File: src/rtl/bus_arbiter.sv
// Hands the MID/SID/AMID bus-select fields to a DMA requester for a bounded burst, starting only at an instruction boundary.
// DRAIN/RELEASE turnaround cycles keep both enables low so the data bus never has two drivers.
module bus_arbiter #(
    parameter int BURST_MAX = 8,
    parameter int CNT_WIDTH = 4
) (
    input  logic                 clk,
    input  logic                 reset,
    input  logic                 instr_boundary,
    input  logic                 dma_req,
    input  logic                 dma_done,
    input  logic [4:0]           cpu_mid,
    input  logic [4:0]           cpu_sid,
    input  logic [1:0]           cpu_amid,
    input  logic                 cpu_en,
    input  logic [4:0]           dma_mid,
    input  logic [4:0]           dma_sid,
    input  logic [1:0]           dma_amid,
    input  logic                 dma_en,
    output logic [4:0]           mid,
    output logic [4:0]           sid,
    output logic [1:0]           amid,
    output logic                 mid_en,
    output logic                 sid_en,
    output logic                 cpu_hold,
    output logic                 dma_grant,
    output logic [CNT_WIDTH-1:0] burst_cnt
);

    localparam logic [1:0] CPU_OWN = 2'd0;
    localparam logic [1:0] DRAIN   = 2'd1;
    localparam logic [1:0] DMA_OWN = 2'd2;
    localparam logic [1:0] RELEASE = 2'd3;

    localparam logic [CNT_WIDTH-1:0] CNT_MAX = CNT_WIDTH'(BURST_MAX);

    logic [1:0] state;
    logic [1:0] state_nxt;
    logic       cpu_served;
    logic       dma_exit;

    assign dma_exit = dma_done | ~dma_req | (burst_cnt == CNT_MAX);

    always_comb begin
        state_nxt = state;
        case (state)
            CPU_OWN: if (dma_req && instr_boundary && cpu_served) state_nxt = DRAIN;
            DRAIN:   state_nxt = DMA_OWN;
            DMA_OWN: if (dma_exit) state_nxt = RELEASE;
            default: state_nxt = CPU_OWN;
        endcase
    end

    // cpu_hold and dma_grant are registered copies of the next-state decode.
    always_ff @(posedge clk) begin
        if (!reset) begin
            state      <= CPU_OWN;
            cpu_served <= 1'b1;
            cpu_hold   <= 1'b0;
            dma_grant  <= 1'b0;
            burst_cnt  <= '0;
        end else begin
            state     <= state_nxt;
            cpu_hold  <= (state_nxt != CPU_OWN);
            dma_grant <= (state_nxt == DMA_OWN);
            case (state)
                CPU_OWN: begin
                    burst_cnt <= '0;
                    if (instr_boundary) cpu_served <= 1'b1;
                end
                DRAIN:   burst_cnt <= CNT_WIDTH'(1);
                DMA_OWN: if (!dma_exit) burst_cnt <= burst_cnt + 1'b1;
                default: begin
                    burst_cnt  <= '0;
                    cpu_served <= 1'b0;
                end
            endcase
        end
    end

    always_comb begin
        mid    = 5'd0;
        sid    = 5'd0;
        amid   = cpu_amid;
        mid_en = 1'b0;
        sid_en = 1'b0;
        case (state)
            CPU_OWN: begin
                mid    = cpu_mid;
                sid    = cpu_sid;
                mid_en = cpu_en;
                sid_en = cpu_en;
            end
            DMA_OWN: begin
                mid    = dma_mid;
                sid    = dma_sid;
                amid   = dma_amid;
                mid_en = dma_en;
                sid_en = dma_en;
            end
            default: ;
        endcase
    end

endmodule

File: config.mk
export PLATFORM = asap7
export DESIGN_NAME = bus_arbiter
export DESIGN_NICKNAME = d
export VERILOG_FILES = /design/src/rtl/bus_arbiter.sv
export SDC_FILE = /design/constraint.sdc
export NUM_CORES = 1
export LEC_CHECK = 0
export BUFFER_PORTS_ARGS = -buffer_cell BUFx2_ASAP7_75t_R
export CAP_MARGIN = 30
export CORE_ASPECT_RATIO = 1.1
export CORE_UTILIZATION = 40
export CORNER = WC
export CTS_BUF_LIST = BUFx16f_ASAP7_75t_R
export CTS_CLUSTER_SIZE = 28
export DETAILED_ROUTE_END_ITERATION = 10
export GPL_TIMING_DRIVEN = 0
export HOLD_SLACK_MARGIN = 12.0
export PLACE_DENSITY_LB_ADDON = 0.12
export SETUP_SLACK_MARGIN = 2.0
export SLEW_MARGIN = 0
export SYNTH_ARGS = -nofsm -noshare
export SYNTH_HDL_FRONTEND = slang
export SYNTH_SLANG_ARGS = --single-unit
File: constraint.sdc
# times in ps, capacitances in fF
create_clock -name clk -period 720 [get_ports clk]
set_input_delay 36 -clock clk [delete_from_list [all_inputs] [get_ports clk]]
set_output_delay 36 -clock clk [all_outputs]
set_load 1 [all_outputs]
==> results of run 1 <==
==> flip-flops by register name, indices dropped and copies added, names as in the netlist <==
| signal | count |
|---|---|
| burst_cnt | 4 |
| cpu_hold | 1 |
| cpu_served | 1 |
| dma_grant | 1 |
| state | 2 |
==> power breakdown <==
part	switching, mW	total [mW]	internal [mW]	leakage (nW)
sequential	0.000547	0.0133	0.0127	24.3
clock	0.00562	0.0283	0.0226	21.6
combinational	0.00536	0.0153	0.00977	168
total	0.0115	0.0568	0.0451	214
==> cells by family after synthesis <==
logic type | count (synthesis) | share of synthesized area [%]
and+or+nand+nor | 41 | 37.70
AOI/OAI and AO/OA | 22 | 21.54
buffers and inverters | 19 | 12.81
DFF | 9 | 26.20
xor gates and xnor gates | 1 | 1.747
==> worst max path at each step <==
| stage | from | endpoint | cells past startpoint |
|---|---|---|---|
| after floorplan | state[1]$_SDFF_PN0_ | sid_en | 5 |
| after global placement | state[1]$_SDFF_PN0_ | sid_en | 6 |
| after global routing | state[1]$_SDFF_PN0_ | sid_en | 6 |
| after detailed placement | state[1]$_SDFF_PN0_ | sid_en | 6 |
| final | state[1]$_SDFF_PN0_ | sid_en | 6 |
| after CTS | state[1]$_SDFF_PN0_ | sid_en | 6 |
==> routing by layer <==
metal	part of all wire (%)	global-route usage [%]	routed length [um]
M3	44	11.99	102
M2	32	11.69	76
M4	12	4.472	28
M7	0	0	0
M5	11	4.032	26
M6	0	0	0
==> layout by cell type, fill, tap and decap left out <==
cell and instances:
BUFx2 53, NOR2x1 1, AND3x2 1, XNOR2x1 1, OR4x1 1, AO32x1 2, OR3x1 3, AOI21x1 1
OAI21x1 1, AND4x1 1, AND2x2 25, OA211x2 1, BUFx4f 2, AND3x4 1, AND3x1 3, AND4x2 1
BUFx16f 3, OR2x2 2, INVx1 10, AO221x1 1, DFFHQNx1 9, BUFx3 3, OA21x2 2, INVx4 2
AO21x1 14, NAND2x1 2
==> area by class of cell <==
class,count,area share (%)
plain buffers,8,4.529
clock buffers,3,6.100
clock inverters,1,0.2773
inverters,11,3.604
multi-input cells,64,38.72
flip-flops and latches,9,16.64
well taps,38,7.024
repair buffers,50,23.11
==> results.sh, run 1 <==
export IMPL_die_w_um=6.771
export IMPL_cp_top_family="buffers and inverters"
export IMPL_synthTopCellsByCount="25 x AND2x2, 14 x AO21x1, 9 x DFFHQNx1, 9 x INVx1"
export IMPL_dp_hpwl_um=198.5
export IMPL_initial_utilization_pct=41.56
export IMPL_post_synth_main_area_contributors="DFFHQNx1 26%, AND2x2 22%, AO21x1 12%"
export IMPL_drc=0
export IMPL_grt_max_degree=11
export IMPL_worst_pin_slew_ps=114.3
export IMPL_status="finished clean"
export IMPL_worst_path_buf_inv=4
export IMPL_via_count=939
export IMPL_dp_cells=180
export IMPL_synth_top_area_cell="DFFHQNx1"
export IMPL_power_density_nw_per_um2=3601
export IMPL_drt_pass1_iter_count=2
export IMPL_rr_endpoint="dma_grant$_SDFF_PN0_"
export IMPL_yosysWarnings=1
export IMPL_holdPathEnd="state[1]$_SDFF_PN0_"
export IMPL_viasPerCell=5.103
export IMPL_finalSetupViolCount=0
export IMPL_multiInputGateArea_sq_um=6.109
export IMPL_synth_fp_nets=123
export IMPL_post_route_util_pct=65.46
export IMPL_power_leakage_nw=214.2
export IMPL_min_period_over_period_pct=58.26
export IMPL_final_area_sq_um=15.78
export IMPL_drv_cap=0
export IMPL_holdCritPathClass="in -> reg"
export IMPL_die_area_sq_um=49.08
export IMPL_vdd_ir_drop_max_mv=3.377
export IMPL_slowest_delay_ps=119
export IMPL_rsz0062_at_grt="false"
export IMPL_relSlewSlack_pct=64.28
export IMPL_coreArea_sq_um=24.10
export IMPL_cts_sinks=9
export IMPL_hold_depth=2
export IMPL_first_iter_violations=23
export IMPL_rows=19
export IMPL_synth_most_common_cell="AND2x2"
export IMPL_gp_congestion=0.4945
export IMPL_final_fill_count=153
export IMPL_hold_viol_final=0
export IMPL_wl_per_cell_um=1.272
export IMPL_async_flop_share_pct=0
export IMPL_period_needed_ps=419.4
export IMPL_diodes=0
export IMPL_fin_tns_setup_ps=0
export IMPL_synth_cell_types=25
export IMPL_nets=178
export IMPL_synth_top_area_share_pct=26.20
export IMPL_reg2regPathDepth=4
export IMPL_numCtsBuffers=3
export IMPL_path_clk_slew_ps=11
export IMPL_finalNonFillerCells=184
export IMPL_critPathRequiredTime_ps=684
export IMPL_grt_pass1_wl_um=390
export IMPL_wl_um=234
export IMPL_syn_avg_cell_area_sq_um=0.1089
export IMPL_crit_fanout=10
export IMPL_cts_hold_fix_buffers=0
export IMPL_die_h_um=7.248
export IMPL_clock_skew_final_ps=1.421
export IMPL_place_port_buffers=50
export IMPL_final_seq_area_sq_um=2.624
export IMPL_cp_common_cell="BUFx2"
export IMPL_r2r_setup_slack_ps=422
export IMPL_ant_nets=0
export IMPL_cts_resized=0
export IMPL_layout_drive_gt1_share_pct=65.75
export IMPL_insertion_delay_ps=48
export IMPL_fmax_ghz=2.384
export IMPL_finalWorstSetupSlack_ps=300.6
export IMPL_start_kind="flip-flop"
export IMPL_placed_area_sq_um=14.77
export IMPL_timing_max_transition_violations_final=0
export IMPL_arrival_ps=383
export IMPL_post_cts_setup_buffer_count=0
export IMPL_cp_end_kind="output port"
export IMPL_globalRouteOverflowTotal=0
export IMPL_io_pins=51
export IMPL_root_buffer="BUFx16f"
export IMPL_grt_pass1_vias=999
export IMPL_synth_seq_area_share_pct=26.20
export IMPL_h_tree_depth=1
export IMPL_syn_to_final_growth_pct=57.50
export IMPL_r2r_start="state[1]$_SDFF_PN0_"
export IMPL_track_usage_pct=6.471
export IMPL_ys_flop_type="DFFHQNx1"
export IMPL_cts_tree="built"
export IMPL_clk_path_buf_depth=2
export IMPL_syn_inst=92
export IMPL_min_delay_start="reset"
export IMPL_netlist_area_sq_um=10.02
export IMPL_dp_slack_ps=352.3
export IMPL_crit_slowest_cell="DFFHQNx1"
export IMPL_fin_hold_ws_ps=32.35
export IMPL_ys_ff_latch=9
export IMPL_critical_path_class="reg -> out"
export IMPL_fin_total_pwr_mw=0.05681
export IMPL_crit_chain="INVx4 > BUFx2 > AO21x1 > AND2x2 > BUFx2 > BUFx2"
(Power assumes the default switching activity.)
==> run 2, diff against run 1 <==
--- a/config.mk
+++ b/config.mk
@@ -5,6 +5,7 @@
 export SDC_FILE = /design/constraint.sdc
 export NUM_CORES = 1
 export LEC_CHECK = 0
+export ABC_AREA = 1
 export BUFFER_PORTS_ARGS = -buffer_cell BUFx2_ASAP7_75t_R
 export CAP_MARGIN = 30
 export CORE_ASPECT_RATIO = 1.1
==> constraint.sdc (replaced) <==
# times in ps, capacitances in fF
create_clock -name clk -period 410 [get_ports clk]
set_input_delay 20.5 -clock clk [delete_from_list [all_inputs] [get_ports clk]]
set_output_delay 20.5 -clock clk [all_outputs]
set_load 1 [all_outputs]
==> run 2 against run 1 <==
Net effect: clock power rose by 77%; combinational power rose by 68%; worst setup slack got worse by 270 ps; clock-buffer cell count did not move; die area fell by 2.7%; routed wire length fell by 3.0%; hold slack got worse by 10 ps; critical path type unchanged; largest cell class unchanged; largest power group unchanged.
==> results.sh, run 2 <==
export IMPL_vdd_ir_drop_max_mv=3.145
export IMPL_place_port_buffers=50
export IMPL_insertion_delay_ps=48
export IMPL_critPathRequiredTime_ps=390
export IMPL_netlist_area_sq_um=9.637
export IMPL_globalRouteOverflowTotal=0
export IMPL_drv_cap=0
export IMPL_power_density_nw_per_um2=6358
export IMPL_wl_um=227
export IMPL_hold_viol_final=0
export IMPL_synth_seq_area_share_pct=27.23
export IMPL_cts_tree="built"
export IMPL_root_buffer="BUFx16f"
export IMPL_fmax_ghz=2.618
export IMPL_relSlewSlack_pct=75.93
export IMPL_holdCritPathClass="in -> reg"
export IMPL_fin_hold_ws_ps=21.97
export IMPL_numCtsBuffers=3
export IMPL_die_h_um=7.148
export IMPL_synth_cell_types=22
export IMPL_period_needed_ps=382.0
export IMPL_post_synth_main_area_contributors="DFFHQNx1 27%, AO22x2 15%, NAND2x1 7.3%"
export IMPL_status="finished clean"
export IMPL_gr_usage_m2_pct=10.30
export IMPL_drc=0
export IMPL_reg_top3="burst_cnt (4), state (2)"
export IMPL_rows=18
export IMPL_fin_tns_setup_ps=0
export IMPL_coreArea_sq_um=22.57
export IMPL_h_tree_depth=1
export IMPL_via_count=890
export IMPL_viasPerCell=5.174
export IMPL_cp_common_cell="BUFx2"
export IMPL_min_delay_start="reset"
export IMPL_crit_chain="BUFx6f > NAND2x2 > INVx5 > BUFx12f > AO22x2 > BUFx2 > BUFx2"
export IMPL_ys_ff_latch=9
export IMPL_cts_sinks=9
export IMPL_crit_fanout=10
export IMPL_synth_most_common_cell="INVx1"
export IMPL_dp_cells=165
export IMPL_synth_top_area_cell="DFFHQNx1"
export IMPL_nets=168
export IMPL_syn_avg_cell_area_sq_um=0.1220
export IMPL_busiest_layer="M3"
export IMPL_diodes=0
export IMPL_layout_common_cells="54 x BUFx2, 12 x INVx1, 10 x AO22x2"
export IMPL_start_kind="flip-flop"
export IMPL_crit_slowest_cell="DFFHQNx1"
export IMPL_power_leakage_nw=202.8
export IMPL_clock_skew_final_ps=1.014
export IMPL_finalSetupViolCount=0
export IMPL_dp_hpwl_um=191.4
export IMPL_largest_register="burst_cnt"
export IMPL_r2r_start="state[1]$_SDFF_PN0_"
export IMPL_track_usage_pct=6.152
export IMPL_grt_max_degree=11
export IMPL_ant_nets=0
export IMPL_clk_path_buf_depth=2
export IMPL_wl_per_cell_um=1.320
export IMPL_path_clk_slew_ps=11
export IMPL_timing_max_transition_violations_final=0
export IMPL_finalNonFillerCells=172
export IMPL_grt_pass1_wl_um=369
export IMPL_slowest_delay_ps=76
export IMPL_io_pins=51
export IMPL_async_flop_share_pct=0
export IMPL_die_area_sq_um=47.75
export IMPL_gp_congestion=0.4954
export IMPL_initial_utilization_pct=42.70
export IMPL_critPathLaunch="state[0]$_SDFF_PN0_"
export IMPL_drt_pass1_iter_count=2
export IMPL_critical_path_class="reg -> out"
export IMPL_grt_util_m3_pct=12.07
export IMPL_layout_drive_gt1_share_pct=58.82
export IMPL_arrival_ps=362
export IMPL_synth_top_area_share_pct=27.23
export IMPL_min_period_over_period_pct=93.18
export IMPL_worst_pin_slew_ps=77.04
export IMPL_yosysWarnings=1
export IMPL_syn_to_final_growth_pct=61.58
export IMPL_cp_end_kind="output port"
export IMPL_first_iter_violations=10
export IMPL_use_m4_pct=3.734
export IMPL_grt_pass1_vias=938
export IMPL_rsz0062_at_grt="false"
export IMPL_synthTopCellsByCount="11 x INVx1, 10 x AO22x2, 9 x DFFHQNx1"
export IMPL_largest_reg_flops=4
export IMPL_synth_fp_nets=110
export IMPL_layout_commonest_cell="BUFx2"
export IMPL_die_w_um=6.680
export IMPL_ys_flop_type="DFFHQNx1"
export IMPL_syn_inst=79
## run 2: logic make-up (layout without fill, tap and decap cells)
| group | count (synthesis) | after routing | synth area share [%] |
|---|---|---|---|
| simple gates | 23 | 23 | 24.21 |
| flops | 9 | 9 | 27.23 |
| buf+inv | 21 | 78 | 15.43 |
| compound gates | 26 | 26 | 33.13 |
## run 2: per-layer routing
metal	routed length, um	up-vias	part of all wire, %
M1	-	371	-
M2	69	423	30
M3	102	61	45
M4	24	35	11
M5	30	0	13
M6	0	0	0
M7	0	-	0
## run 2: critical path, delay by kind of cell, from the launching register on
family                 cells  cell delay, ps
buffers and inverters      5             155
and+or+nand+nor            1              40
DFF                        1              76
AOI/OAI and AO/OA          1              40
## run 2: metrics by stage
step	worst slack (ps)	power [mW]	area, sq um	utilization [%]
6_report	27.98	0.09900	15.57	68.99
5_1_grt	16.65	0.1013	15.57	68.99
4_1_cts	2.059	0.09918	15.41	68.28
3_5_place_dp	55.83	0.04888	14.33	63.50
3_3_place_gp	57.21	0.04868	14.33	63.50
2_1_floorplan	95.07	0.03886	9.637	-
## run 2: path summary, 6_finish.rpt
path / end / slack (ps) / depth (start not counted)
setup / recovery: sid_en / 28 / 7
hold / removal: cpu_served$_SDFFE_PN1P_ / 22 / 3
setup reg to reg: dma_grant$_SDFF_PN0_ / 89 / 6
hold reg to reg: cpu_served$_SDFFE_PN1P_ / 98 / 2
## run 2: area by class of cell
cell class              instances  area, sq um
inverters                      16       0.8456
plain buffers                   5       0.6415
clock inverters                 1      0.04374
flip-flops and latches          9        2.624
repair buffers                 53        3.878
well taps                      36        1.050
fillers                       132        6.998
multi-input cells              49        5.526
clock buffers                   3       0.9623
## run 2: repair_timing
action	4_1_cts	5_1_grt
endpoints found under the hold margin	2	0
setup buffers	0	2
hold buffers	1	0
resized for setup	0	0
endpoints found under the setup margin	0	1
## run 2: report_power, final
part / switching [mW] / total (mW) / leakage [nW] / internal (mW)
logic: 0.0111 / 0.0257 / 157 / 0.0145
clock network: 0.0104 / 0.0501 / 21.6 / 0.0397
registers: 0.000726 / 0.0231 / 24.3 / 0.0224
==> run 3, diff against run 2 <==
--- a/config.mk
+++ b/config.mk
@@ -5,7 +5,6 @@
 export SDC_FILE = /design/constraint.sdc
 export NUM_CORES = 1
 export LEC_CHECK = 0
-export ABC_AREA = 1
 export BUFFER_PORTS_ARGS = -buffer_cell BUFx2_ASAP7_75t_R
 export CAP_MARGIN = 30
 export CORE_ASPECT_RATIO = 1.1
==> run 3 against run 2 <==
Net effect: first-iteration DRC count up 120%; combinational power up 4%; maximum frequency down 1.5%; non-clock buffer count unchanged; via count up 6.7%; sequential share of layout area down 0.14 points; clock skew up 0.17 ps; clock power down 0.8%; register-to-register slack better by 30 ps; global-route usage up 0.32 points; hold slack worse by 5.1 ps; critical path type unchanged; critical endpoint unchanged; largest power group unchanged.
==> results.sh, run 3 (synthesized netlist as in run 1, its figures left out) <==
export IMPL_root_buffer="BUFx16f"
export IMPL_wl_um=233
export IMPL_h_tree_depth=1
export IMPL_netSwitchingPower_mw=0.02028
export IMPL_power_leakage_nw=214.7
export IMPL_clk_path_buf_depth=2
export IMPL_arrival_ps=367
export IMPL_die_w_um=6.771
export IMPL_critical_path_class="reg -> out"
export IMPL_viasPerCell=5.163
export IMPL_finalSetupViolCount=0
export IMPL_fin_hold_ws_ps=16.89
export IMPL_critPathRequiredTime_ps=390
export IMPL_wl_per_cell_um=1.266
export IMPL_power_internal_mw=0.07919
export IMPL_p_seq_share_pct=23.4
export IMPL_timing_max_transition_violations_final=0
export IMPL_fmax_ghz=2.579
export IMPL_globalRouteOverflowTotal=0
export IMPL_final_fill_count=152
export IMPL_final_area_sq_um=15.79
export IMPL_insertion_delay_ps=48
export IMPL_holdCritPathClass="in -> reg"
export IMPL_drc=0
export IMPL_die_h_um=7.248
export IMPL_largest_register="burst_cnt"
export IMPL_layout_drive_gt1_share_pct=66.44
export IMPL_layout_commonest_cell="BUFx2"
export IMPL_start_kind="flip-flop"
export IMPL_drt_pass1_iter_count=4
export IMPL_diodes=0
export IMPL_initial_utilization_pct=41.56
export IMPL_worst_pin_slew_ps=79.33
export IMPL_dp_hpwl_um=198.5
export IMPL_relSlewSlack_pct=75.21
export IMPL_power_share_clock_pct=49.8
export IMPL_grt_max_degree=11
export IMPL_power_density_nw_per_um2=6313
export IMPL_ant_nets=0
export IMPL_status="finished clean"
export IMPL_layout_common_cells="53 x BUFx2, 25 x AND2x2, 14 x AO21x1"
export IMPL_period_needed_ps=387.7
export IMPL_via_count=950
export IMPL_cp_end_kind="output port"
export IMPL_io_pins=51
export IMPL_hold_viol_final=0
export IMPL_largest_reg_flops=4
export IMPL_placed_area_sq_um=14.77
export IMPL_path_clk_slew_ps=11
export IMPL_cts_tree="built"
export IMPL_rsz0062_at_grt="false"
export IMPL_p_sw_share_pct=20.34
export IMPL_grt_pass1_wl_um=390
export IMPL_cts_sinks=9
export IMPL_place_port_buffers=50
export IMPL_fin_tns_setup_ps=0
export IMPL_die_area_sq_um=49.08
export IMPL_rows=19
export IMPL_clock_skew_final_ps=1.184
export IMPL_reg_top3="burst_cnt (4), state (2)"
export IMPL_grt_pass1_vias=999
export IMPL_drv_cap=0
export IMPL_coreArea_sq_um=24.10
export IMPL_syn_to_final_growth_pct=57.65
export IMPL_track_usage_pct=6.471
export IMPL_nets=178
export IMPL_first_iter_violations=22
export IMPL_vdd_ir_drop_max_mv=5.937
export IMPL_numCtsBuffers=3
export IMPL_comb_power_share_pct=26.8
export IMPL_gp_congestion=0.4945
export IMPL_crit_fanout=10
export IMPL_min_period_over_period_pct=94.55
-- run 3: final cells by class --
class / instances / area, sq um / share of cell area [%]
multi-input combinational: 64 / 6.109 / 38.69
timing repair buffer: 50 / 3.645 / 23.08
clock buffer: 3 / 0.9623 / 6.094
buffer: 8 / 0.7144 / 4.524
sequential: 9 / 2.639 / 16.71
tap: 38 / 1.108 / 7.018
inverter: 11 / 0.5686 / 3.601
clock inverter: 1 / 0.04374 / 0.2770
-- run 3: through the flow --
step                      instances  utilization, %  setup WS (ps)  total power [mW]
after floorplan                  92               -          103.4           0.04030
after global placement          180           61.28          59.79           0.05021
after detailed placement        180           61.28          57.83           0.05059
after CTS                       184           65.46          5.822            0.1004
after global routing            184           65.52          8.243            0.1022
final                           184           65.52          22.33           0.09968
-- run 3: path summary, 6_finish.rpt --
| kind | from | to | slack [ps] | cells past startpoint |
|---|---|---|---|---|
| worst min register to register | burst_cnt[1]$_SDFFE_PN0P_ | burst_cnt[1]$_SDFFE_PN0P_ | 109 | 2 |
| worst max register to register | burst_cnt[3]$_SDFFE_PN0P_ | state[0]$_SDFF_PN0_ | 118 | 5 |
| worst min-delay path | reset | state[1]$_SDFF_PN0_ | 17 | 2 |
| worst max-delay path | state[1]$_SDFF_PN0_ | sid_en | 22 | 6 |
-- run 3: power groups by stage --
stage               Clock (mW)  Combinational (mW)  Sequential (mW)
floorplan                    0              0.0168           0.0235
global placement             0              0.0266           0.0236
detailed placement           0              0.0270           0.0236
finish                  0.0497              0.0267           0.0233
global route            0.0507              0.0282           0.0234
CTS                     0.0501              0.0270           0.0232
-- run 3: worst max-delay path, stage by stage (launching register included) --
cell and delay (ps):
DFFHQNx2 117, INVx4 31, BUFx2 55, AO21x1 34
AND2x2 30, BUFx2 26, BUFx2 26
-- run 3: layer usage --
metal	share of wire, %	routed length (um)	track usage, %
M7	0	0	0
M6	0	0	0
M5	11	26	4.032
M4	14	32	4.472
M3	43	101	11.99
M2	31	73	11.69
-- run 3: repair_timing --
item	in CTS	in global routing
setup buffers	0	0
gates resized for setup	0	1
hold buffers	0	0
endpoints found under the setup margin	0	1
